<file path="src/rtl/sub32_nibble_serial_if.sv">
// Operand/result handshake bundle for the nibble-serial subtractor.
// The master presents operands and consumes results; the slave is the subtractor.
interface sub32_nibble_serial_if #(
  parameter int WIDTH = 32
);
  logic             in_valid;
  logic             in_ready;
  logic [WIDTH-1:0] a;
  logic [WIDTH-1:0] b;
  logic             bin;
  logic             out_valid;
  logic             out_ready;
  logic [WIDTH-1:0] diff;
  logic             bout;
  logic             zero;
  logic             neg;
  logic             ovf;

  modport master (
    output in_valid, a, b, bin, out_ready,
    input  in_ready, out_valid, diff, bout, zero, neg, ovf
  );

  modport slave (
    input  in_valid, a, b, bin, out_ready,
    output in_ready, out_valid, diff, bout, zero, neg, ovf
  );
endinterface

</file>
<file path="src/rtl/sub32_nibble_serial.sv">
// Area-cheap serial subtractor: one SLICE-bit adder plus a carry flop computes
// a - b - bin over WIDTH/SLICE cycles, with borrow/zero/sign/overflow flags.
module sub32_nibble_serial #(
  parameter int WIDTH = 32,
  parameter int SLICE = 4
) (
  input  logic                 clk,
  input  logic                 rst,
  sub32_nibble_serial_if.slave bus
);

  localparam int N     = WIDTH / SLICE;
  localparam int CNT_W = $clog2(N + 1);

  typedef enum logic [1:0] {IDLE, RUN, DONE} state_t;

  state_t             state, state_next;
  logic [WIDTH-1:0]   a_sh, nb_sh;
  logic               carry;
  logic [CNT_W-1:0]   cnt;
  logic               a_msb, b_msb;
  logic [WIDTH-1:0]   diff_q;
  logic               bout_q, zero_q, neg_q, ovf_q;

  logic [SLICE:0]     slice_sum;
  logic [WIDTH-1:0]   diff_next;
  logic               last_slice;

  // Operands shift down so the active slice is always the low SLICE bits;
  // the result shifts in from the top and is complete after N slices.
  always_comb begin
    // NOTE: every combinational output gets a default first so no path leaves it unassigned (no latch).
    slice_sum  = '0;
    diff_next  = diff_q;
    last_slice = 1'b0;
    state_next = state;

    slice_sum  = {1'b0, a_sh[SLICE-1:0]} + {1'b0, nb_sh[SLICE-1:0]}
               + {{SLICE{1'b0}}, carry};
    diff_next  = {slice_sum[SLICE-1:0], diff_q[WIDTH-1:SLICE]};
    last_slice = (cnt == CNT_W'(N - 1));

    case (state)
      IDLE:    if (bus.in_valid)  state_next = RUN;
      RUN:     if (last_slice)    state_next = DONE;
      DONE:    if (bus.out_ready) state_next = IDLE;
      default:                    state_next = IDLE;
    endcase
  end

  always_ff @(posedge clk) begin
    // NOTE: sequential state uses non-blocking assignments so all flops update together at the edge.
    if (rst) state <= IDLE;
    else     state <= state_next;
  end

  always_ff @(posedge clk) begin
    if (rst) begin
      a_sh   <= '0;
      nb_sh  <= '0;
      carry  <= 1'b0;
      cnt    <= '0;
      a_msb  <= 1'b0;
      b_msb  <= 1'b0;
      diff_q <= '0;
      bout_q <= 1'b0;
      zero_q <= 1'b0;
      neg_q  <= 1'b0;
      ovf_q  <= 1'b0;
    end else begin
      case (state)
        IDLE: begin
          if (bus.in_valid) begin
            a_sh  <= bus.a;
            nb_sh <= ~bus.b;
            carry <= ~bus.bin;
            cnt   <= '0;
            a_msb <= bus.a[WIDTH-1];
            b_msb <= bus.b[WIDTH-1];
          end
        end
        RUN: begin
          a_sh   <= a_sh >> SLICE;
          nb_sh  <= nb_sh >> SLICE;
          carry  <= slice_sum[SLICE];
          cnt    <= cnt + CNT_W'(1);
          diff_q <= diff_next;
          if (last_slice) begin
            // Carry out of an inverted-subtrahend add is the complement of borrow.
            bout_q <= ~slice_sum[SLICE];
            zero_q <= (diff_next == '0);
            neg_q  <= diff_next[WIDTH-1];
            ovf_q  <= (a_msb != b_msb) && (diff_next[WIDTH-1] != a_msb);
          end
        end
        default: ;
      endcase
    end
  end

  assign bus.in_ready  = (state == IDLE);
  assign bus.out_valid = (state == DONE);
  assign bus.diff      = diff_q;
  assign bus.bout      = bout_q;
  assign bus.zero      = zero_q;
  assign bus.neg       = neg_q;
  assign bus.ovf       = ovf_q;

endmodule

</file>
<file path="src/flat_wrapper.sv">
// flat-port wrapper written by rule: the top's interface ports become plain ports
module sub32_nibble_serial_flat 
#(
  parameter int WIDTH = 32,
  parameter int SLICE = 4
)
  (clk, rst, bus_in_valid, bus_a, bus_b, bus_bin, bus_out_ready, bus_in_ready, bus_out_valid, bus_diff, bus_bout, bus_zero, bus_neg, bus_ovf);
  sub32_nibble_serial_if #(.WIDTH(WIDTH)) bus_i ();
  input  logic clk;
  input  logic rst;
  input wire logic [$bits(bus_i.in_valid)-1:0] bus_in_valid;
  input wire logic [$bits(bus_i.a)-1:0] bus_a;
  input wire logic [$bits(bus_i.b)-1:0] bus_b;
  input wire logic [$bits(bus_i.bin)-1:0] bus_bin;
  input wire logic [$bits(bus_i.out_ready)-1:0] bus_out_ready;
  output wire logic [$bits(bus_i.in_ready)-1:0] bus_in_ready;
  output wire logic [$bits(bus_i.out_valid)-1:0] bus_out_valid;
  output wire logic [$bits(bus_i.diff)-1:0] bus_diff;
  output wire logic [$bits(bus_i.bout)-1:0] bus_bout;
  output wire logic [$bits(bus_i.zero)-1:0] bus_zero;
  output wire logic [$bits(bus_i.neg)-1:0] bus_neg;
  output wire logic [$bits(bus_i.ovf)-1:0] bus_ovf;
  assign bus_i.in_valid = bus_in_valid;
  assign bus_i.a = bus_a;
  assign bus_i.b = bus_b;
  assign bus_i.bin = bus_bin;
  assign bus_i.out_ready = bus_out_ready;
  assign bus_in_ready = bus_i.in_ready;
  assign bus_out_valid = bus_i.out_valid;
  assign bus_diff = bus_i.diff;
  assign bus_bout = bus_i.bout;
  assign bus_zero = bus_i.zero;
  assign bus_neg = bus_i.neg;
  assign bus_ovf = bus_i.ovf;
  sub32_nibble_serial #(.WIDTH(WIDTH), .SLICE(SLICE)) u_core (.clk(clk), .rst(rst), .bus(bus_i));
endmodule
</file>
<file path="config.mk">
export PLATFORM = asap7
export DESIGN_NAME = sub32_nibble_serial_flat
export DESIGN_NICKNAME = d
export VERILOG_FILES = /design/src/rtl/sub32_nibble_serial_if.sv /design/src/rtl/sub32_nibble_serial.sv /design/src/flat_wrapper.sv
export SDC_FILE = /design/constraint.sdc
export NUM_CORES = 1
export LEC_CHECK = 0
export ABC_AREA = 0
export BUFFER_PORTS_ARGS = -buffer_cell BUFx2_ASAP7_75t_R
export CORE_UTILIZATION = 55
export CORNER = TC
export DETAILED_ROUTE_END_ITERATION = 10
export PLACE_DENSITY = 0.8
export SETUP_SLACK_MARGIN = 20.0
export SLEW_MARGIN = 20
export SYNTH_ARGS = -nofsm -noshare
export SYNTH_HDL_FRONTEND = slang
export SYNTH_SLANG_ARGS = --single-unit
export TNS_END_PERCENT = 100
</file>
<file path="constraint.sdc">
# times in ps, capacitances in fF
create_clock -name clk -period 470 [get_ports clk]
set_clock_uncertainty 5 [all_clocks]
set_input_delay 70.5 -clock clk [delete_from_list [all_inputs] [get_ports clk]]
set_output_delay 70.5 -clock clk [all_outputs]
set_load 5 [all_outputs]
</file>
==> results of run 1 <==
-- sequential cells by signal (all words and copies together) (netlist names), 2 cells and up --
signal and count:
u_core.a_sh 32, u_core.bus.diff 32, u_core.nb_sh 32, u_core.cnt 4, u_core.state 2
-- metal layers --
metal | routed length [um] | GRT usage | vias up
M1 | - | - | 2179
M2 | 579 | 0.2220 | 2976
M3 | 742 | 0.1896 | 346
M4 | 129 | 0.02672 | 72
M5 | 74 | 0.04431 | 0
M6 | 0 | 0 | 0
M7 | 0 | 0 | -
-- area by class of cell --
type | count | area (sq um)
Fill cell | 710 | 50.69
Multi-Input combinational cell | 338 | 36.45
Sequential cell | 109 | 31.80
Timing Repair Buffer | 117 | 8.806
Inverter | 78 | 3.514
Tap cell | 86 | 2.508
Clock buffer | 14 | 2.085
Clock inverter | 2 | 0.1895
-- kinds of logic after synthesis --
family	count (synthesis)	synth area share
adders and majority gates	5	0.01144
xor gates and xnor gates	3	0.006294
DFF	109	0.4158
buffers and inverters	132	0.1074
AOI/OAI and AO/OA	225	0.3336
and+or+nand+nor	105	0.1255
-- metrics by stage --
step	worst slack, ps	hold slack [ps]	utilization	instances
final	105.9	20.30	0.6274	744
after floorplan	85.69	50.42	-	579
after CTS	106.9	18.35	0.6274	744
after global placement	115.9	52.05	0.6107	728
after global routing	94.65	14.91	0.6274	744
after detailed placement	108.8	52.17	0.6107	728
-- worst min-delay path, stage by stage --
cell	delay, ps
BUFx2	14
OAI22x1	8
AND2x2	18
-- worst paths after layout --
kind | from | to | slack [ps] | cells past startpoint
max reg2reg | u_core.nb_sh[0] | u_core.bus.zero | 106 | 10
min | bus_b[28] | u_core.nb_sh[28] | 20 | 3
max | u_core.nb_sh[0] | u_core.bus.zero | 106 | 10
min reg2reg | u_core.nb_sh[16] | u_core.nb_sh[16] | 51 | 1
-- power by group through the flow --
stage	registers [W]	clock network (W)	logic [W]
after detailed placement	0.000329	0	0.000146
after CTS	0.000318	0.000181	0.000146
after floorplan	0.000327	0	0.000123
after global placement	0.000329	0	0.000144
final	0.000318	0.000179	0.000146
after global routing	0.000319	0.000189	0.000153
-- cell usage in the layout, fill, tap and decap left out, types with 10 or more instances in the layout --
cell type,netlist,layout
DFFHQNx1,109,108
BUFx2,35,106
OA211x2,92,92
AO21x1,85,85
INVx1,76,75
NAND2x1,33,33
AND3x1,32,32
AOI211x1,29,29
AND2x2,10,10
OR3x1,10,10
==> results.cfg, run 1 <==
[final_layout]
diodes = 0
num-nets-final = 725
final_area_sq_um = 85.35
drive_above_1_share = 0.3875
synthToLayoutAreaGrowth_pct = 11.65

[floorplanning]
dieWidth_um = 13.79
design.die.area_sq_um = 190.1
dieHeight_um = 13.79
core-area_sq_um = 136.0
std_cell_rows = 43
initial_core_util = 0.5619
pin_count = 107

[sta]
fmax_mhz = 2747
final_hold_viol_count = 0
worstMarginPinSlew_ps = 132.9
period_share = 0.7746
report.final.slew_viol_count = 0
period_needed_ps = 364.1
slew_headroom = 0.5847
finalSetupViolCount = 0
rsz0062_at_grt = false
fin_tns_setup_ps = 0

[synthesis]
yosysWarnings = 1
synth_area_sq_um = 76.44
async_flop_share = 0
synth.distinct_cells = 33
yosysSeqAreaShare = 0.4158
mappedNetlistNets = 651
synth_top_cells_by_count = 109 x DFFHQNx1, 92 x OA211x2, 85 x AO21x1, 76 x INVx1, 35 x BUFx2
synthFlopType = DFFHQNx1
synth_top_area_frac = 0.4158
ys_ff_latch = 109
synth.area.top_cells = DFFHQNx1 42%, OA211x2 14%, AO21x1 9.7%, AOI211x1 6.6%, INVx1 4.3%
synthCells = 579
yosysMostFrequentCell = DFFHQNx1
yosys.area.top_type = DFFHQNx1
avgSynthCellArea_sq_um = 0.1320

[drt]
route.detailed.drc = 0
ant_nets = 0
vias = 5573
routedWlPerCell_um = 2.050
firstDrtPassIters = 4
drt_wl_total_mm = 1.525
drt_iter0_drc = 210
vias_per_cell = 7.491

[status]
status = completed

[grt]
grt.total_usage = 0.09844
grt_pass1_vias = 5346
grt_pass1_wl_mm = 2.474
overflow = 0
grt_start_max_net_pins = 54

[worst_setup_path]
path_cells = INVx1, FAx1, MAJx2, MAJx2, FAx1, BUFx3, INVx1, AND5x1, AND4x1, AO21x2
start_kind = flop
end_kind = flop
path_delay_family = adder cells
cp_max_fo = 5
required_ps = 521
critical_path.n_buffers_inverters = 3
critical_path_class = reg2reg
critPathMaxStageDelay_ps = 59
critical_path_arrival_ps = 415
critical_path.slowest_cell = DFFHQNx1

[clock_tree]
clock-sinks = 109
htreeDepth = 3
clkTransAtPathRegs_ps = 31
clockBufferDepth = 2
numCtsBuffers = 9
cts_resized = 0
insertion_delay_ps = 67
cts_root_buf = BUFx4
cts_tree = built
postCtsHoldBufs = 0
cts_setup_buffers = 0

[pwr]
p_int_w = 0.0004622
pwr-share-seq = 0.494
p_sw_frac = 0.2816
power_frac_comb = 0.227
p_total_w = 0.0006434
ir_drop_uv = 3333
p_leak_nw = 69.84
switchingPower_w = 0.0001812
clkPwrFrac = 0.279
p_per_area_nw_per_um2 = 7539

[placement]
place_hpwl_mm = 1.057
numPortBuffers = 106
dpl_cell_area_sq_um = 83.08
place_congestion = 0.5499

[worst_hold_path]
hp-class = in2reg

[job]
cap_viol_max_count = 0
No activity file was read; power rests on OpenSTA's default activity.
==> run 2: changes to the inputs <==
==> constraint.sdc (replaced) <==
# times in ps, capacitances in fF
create_clock -name clk -period 350 [get_ports clk]
set_clock_uncertainty 5 [all_clocks]
set_input_delay 52.5 -clock clk [delete_from_list [all_inputs] [get_ports clk]]
set_output_delay 52.5 -clock clk [all_outputs]
set_load 5 [all_outputs]
==> run 2 against run 1 <==
Via count grew 2.0%. Critical endpoint unchanged. Worst setup slack lost 100 ps. Register-to-register slack lost 100 ps. Power grew 37%. Cell count grew 1.9%. Clock power grew 40%. Fmax grew 5.3%.
==> results.cfg, run 2 (synthesis results as in run 1) <==
[grt]
grt_start_max_net_pins = 50
grt.total_usage = 0.09857
overflow = 0
grt_pass1_vias = 5373
grt_pass1_wl_mm = 2.488

[worst_setup_path]
cp_max_fo = 2
cp-startpoint = u_core.nb_sh[0]
required_ps = 401
rr_startpoint = u_core.nb_sh[0]
critical_path_arrival_ps = 396
start_kind = flop
end_kind = flop
critical_path_class = reg2reg

[placement]
place_hpwl_mm = 1.060
numPortBuffers = 106
place_congestion = 0.5461
place_ws_ps = -0.8266

[sta]
final_hold_viol_count = 0
report.final.slew_viol_count = 0
worstMarginPinSlew_ps = 128.6
finalSetupViolCount = 0
period_share = 0.9882
fmax_mhz = 2891
timing.final.ws_setup_ps = 4.147
slew_headroom = 0.5980
period_needed_ps = 345.9
hold_ws_ps = 5.054
rsz0062_at_grt = true

[pwr]
p_leak_nw = 72.25
ir_drop_uv = 3699
p_per_area_nw_per_um2 = 10130

[clock_tree]
clkTransAtPathRegs_ps = 30
insertion_delay_ps = 67
htreeDepth = 3
clockBufferDepth = 2
clock-sinks = 109
cts_tree = built
cts_root_buf = BUFx4
numCtsBuffers = 9

[final_layout]
final_cell_mix = 111 x BUFx2, 108 x DFFHQNx1, 92 x OA211x2, 85 x AO21x1, 74 x INVx1
synthToLayoutAreaGrowth_pct = 13.50
diodes = 0
final_common_cell = BUFx2
final_util = 0.6378
num-nets-final = 739
drive_above_1_share = 0.4018
fillCellCount = 725
multi_input_area_sq_um = 36.45
register_area_sq_um = 31.80

[floorplanning]
dieWidth_um = 13.79
design.die.area_sq_um = 190.1
std_cell_rows = 43
initial_core_util = 0.5619
pin_count = 107
dieHeight_um = 13.79
core-area_sq_um = 136.0

[status]
status = completed

[drt]
ant_nets = 0
firstDrtPassIters = 4
vias_per_cell = 7.499
routedWlPerCell_um = 2.033
vias = 5684
drt_wl_total_mm = 1.541
route.detailed.drc = 0
drt_iter0_drc = 161

[worst_hold_path]
hp-class = in2reg
worstHoldStart = bus_b[29]

[job]
cap_viol_max_count = 0
==> run 2: final timing paths <==
path | slack [ps] | end | depth (start not counted)
min | 5 | u_core.nb_sh[29] | 3
max | 4 | u_core.bus.zero | 9
min reg2reg | 52 | u_core.nb_sh[21] | 1
max reg2reg | 4 | u_core.bus.zero | 9
==> run 2: metal layers <==
| layer | GRT usage | vias up | routed length, um |
|---|---|---|---|
| M3 | 0.1855 | 371 | 726 |
| M7 | 0 | - | 0 |
| M6 | 0 | 0 | 0 |
| M4 | 0.02630 | 78 | 141 |
| M1 | - | 2207 | - |
| M2 | 0.2298 | 3026 | 599 |
| M5 | 0.04215 | 2 | 74 |
==> run 2: area by class of cell <==
type,instances,area share
flip-flops and latches,109,0.3665
multi-input cells,338,0.4201
well taps,86,0.02890
inverters,78,0.04067
clock buffers,16,0.02739
repair buffers,131,0.1165
==> run 2: through the flow <==
stage          std cells   power, W  TNS, ps  area [sq um]
2_1_floorplan        579  0.0006032   -32.42         76.44
3_3_place_gp         732  0.0006373        0         83.54
3_5_place_dp         732  0.0006401  -0.8266         83.54
4_1_cts              751  0.0008780        0         86.18
5_1_grt              758  0.0009009   -7.644         86.77
6_report             758  0.0008787        0         86.77
==> run 2: critical path, stage by stage (launching register included) <==
cell and delay, ps:
DFFHQNx1 58, INVx1 18, FAx1 26, MAJx2 35
MAJx2 31, FAx1 53, INVx1 18, AND5x1 38
AND4x1 31, AO21x2 20
==> run 2: what timing repair did <==
action | 4_1_cts | 5_1_grt
pin swaps | 2 | 1
endpoints found under the hold margin | 0 | 3
resized for setup | 0 | 1
setup endpoints to repair | 3 | 4
hold buffers | 0 | 3
setup buffers | 3 | 4
==> run 2: report_power, final <==
group | internal (W) | switching, W | total, W | leakage, nW
sequential | 0.000406 | 0.0000201 | 0.000426 | 24.6
combinational | 0.0000990 | 0.000103 | 0.000202 | 44.4
clock | 0.000131 | 0.000120 | 0.000251 | 3.22
total | 0.000636 | 0.000243 | 0.000879 | 72.2
==> run 3: changes to the inputs <==
--- a/config.mk
+++ b/config.mk
@@ -7,6 +7,7 @@
 export LEC_CHECK = 0
 export ABC_AREA = 0
 export BUFFER_PORTS_ARGS = -buffer_cell BUFx2_ASAP7_75t_R
+export CAP_MARGIN = 20
 export CORE_UTILIZATION = 55
 export CORNER = TC
 export DETAILED_ROUTE_END_ITERATION = 10
==> constraint.sdc (replaced) <==
# times in ps, capacitances in fF
create_clock -name clk -period 410 [get_ports clk]
set_clock_uncertainty 5 [all_clocks]
set_input_delay 61.5 -clock clk [delete_from_list [all_inputs] [get_ports clk]]
set_output_delay 61.5 -clock clk [all_outputs]
set_load 5 [all_outputs]
==> run 3 against run 2 <==
Clock power decreased by 8.8%. Worst setup slack improved by 43 ps. Register-to-register slack improved by 43 ps. Critical path type unchanged.
==> results.cfg, run 3 (synthesis results as in run 1) <==
[placement]
numPortBuffers = 106
place_hpwl_mm = 1.050
place_congestion = 0.5461

[drt]
drt_wl_total_mm = 1.539
routedWlPerCell_um = 2.071
vias_per_cell = 7.521
drt_iter0_drc = 136
ant_nets = 0
route.detailed.drc = 0
vias = 5588
firstDrtPassIters = 3

[floorplanning]
core-area_sq_um = 136.0
initial_core_util = 0.5619
dieHeight_um = 13.79
design.die.area_sq_um = 190.1
std_cell_rows = 43
dieWidth_um = 13.79
pin_count = 107

[pwr]
p_leak_nw = 70.59
p_per_area_nw_per_um2 = 8890
ir_drop_uv = 3288
p_total_w = 0.0007622

[worst_setup_path]
start_kind = flop
path_cells = INVx1, FAx1, MAJx2, MAJx2, FAx1, INVx1, AND5x1, AND4x1, AO21x2
critical_path_arrival_ps = 413
end_kind = flop
critPathMaxStageDelay_ps = 60
critical_path.slowest_cell = DFFHQNx1
required_ps = 461
critical_path_class = reg2reg
cp_max_fo = 2

[sta]
slew_headroom = 0.4657
period_needed_ps = 362.6
period_share = 0.8844
report.final.slew_viol_count = 0
rsz0062_at_grt = false
hold_ws_ps = 11.70
fmax_mhz = 2758
fin_tns_setup_ps = 0
worstMarginPinSlew_ps = 171.0
finalSetupViolCount = 0
final_hold_viol_count = 0

[clock_tree]
insertion_delay_ps = 67
cts_resized = 0
cts_root_buf = BUFx4
numCtsBuffers = 9
htreeDepth = 3
clock-sinks = 109
clkTransAtPathRegs_ps = 31
cts_setup_buffers = 0
postCtsHoldBufs = 0
cts_tree = built
clockBufferDepth = 2

[grt]
overflow = 0
grt_start_max_net_pins = 89
grt.total_usage = 0.09902
grt_pass1_wl_mm = 2.489
grt_pass1_vias = 5268

[job]
cap_viol_max_count = 0

[status]
status = completed

[final_layout]
num-nets-final = 724
synthToLayoutAreaGrowth_pct = 12.15
final_common_cell = DFFHQNx1
drive_above_1_share = 0.3866
diodes = 0
final_cell_mix = 108 x DFFHQNx1, 106 x BUFx2, 92 x OA211x2, 85 x AO21x1, 75 x INVx1

[worst_hold_path]
hp-class = in2reg
## run 3: cell types whose count changed in the layout (fill, tap and decap cells not counted)
| cell | previous run | this run |
|---|---|---|
| BUFx2 | 111 | 106 |
| BUFx6f | 4 | 2 |
| BUFx4f | 2 | 1 |
| BUFx3 | 18 | 7 |
| INVx2 | 2 | 1 |
| INVx1 | 74 | 75 |
| BUFx10 | 1 | 4 |
| INVx5 | 1 | 2 |
## run 3: worst paths after layout
path / slack, ps / from / cells after the start / end
max: 47 / u_core.nb_sh[0] / 9 / u_core.bus.zero
min: 12 / bus_b[28] / 3 / u_core.nb_sh[28]
max reg2reg: 47 / u_core.nb_sh[0] / 9 / u_core.bus.zero
min reg2reg: 52 / u_core.nb_sh[21] / 1 / u_core.nb_sh[21]
## run 3: metal layers
| layer | GRT usage | wire length, um | vias up |
|---|---|---|---|
| M1 | - | - | 2177 |
| M2 | 0.2275 | 588 | 2988 |
| M3 | 0.1873 | 733 | 348 |
| M4 | 0.02486 | 136 | 73 |
| M5 | 0.04691 | 80 | 2 |
| M6 | 0 | 0 | 0 |
| M7 | 0 | 0 | - |
## run 3: cell type report
type                            count  area [sq um]
Fill cell                         718         50.32
Multi-Input combinational cell    338         36.45
Sequential cell                   109         31.80
Timing Repair Buffer              116         8.835
Inverter                           78         3.514
Clock buffer                       15         2.522
Tap cell                           86         2.508
Clock inverter                      1        0.1021
## run 3: power breakdown
group	switching, W	leakage [nW]	internal, W
clock network	0.000105	3.69	0.000125
registers	0.0000172	24.6	0.000346
logic	0.0000869	42.3	0.0000822
total	0.000209	70.6	0.000553
## run 3: worst max-delay path: cells and delay by family, from the launching register on
kind | cells | cell delay [ps]
and+or+nand+nor | 2 | 71
AOI/OAI and AO/OA | 1 | 21
DFF | 1 | 60
buffers and inverters | 2 | 35
adders and majority gates | 4 | 158
## run 3: per-stage QoR
stage	setup WS (ps)	cells	util	area [sq um]
finish	47.40	743	0.6302	85.73
floorplan	25.69	579	-	76.44
detailed placement	50.26	727	0.6109	83.11
CTS	46.95	743	0.6302	85.73
global placement	62.95	727	0.6109	83.11
global route	28.98	743	0.6302	85.73
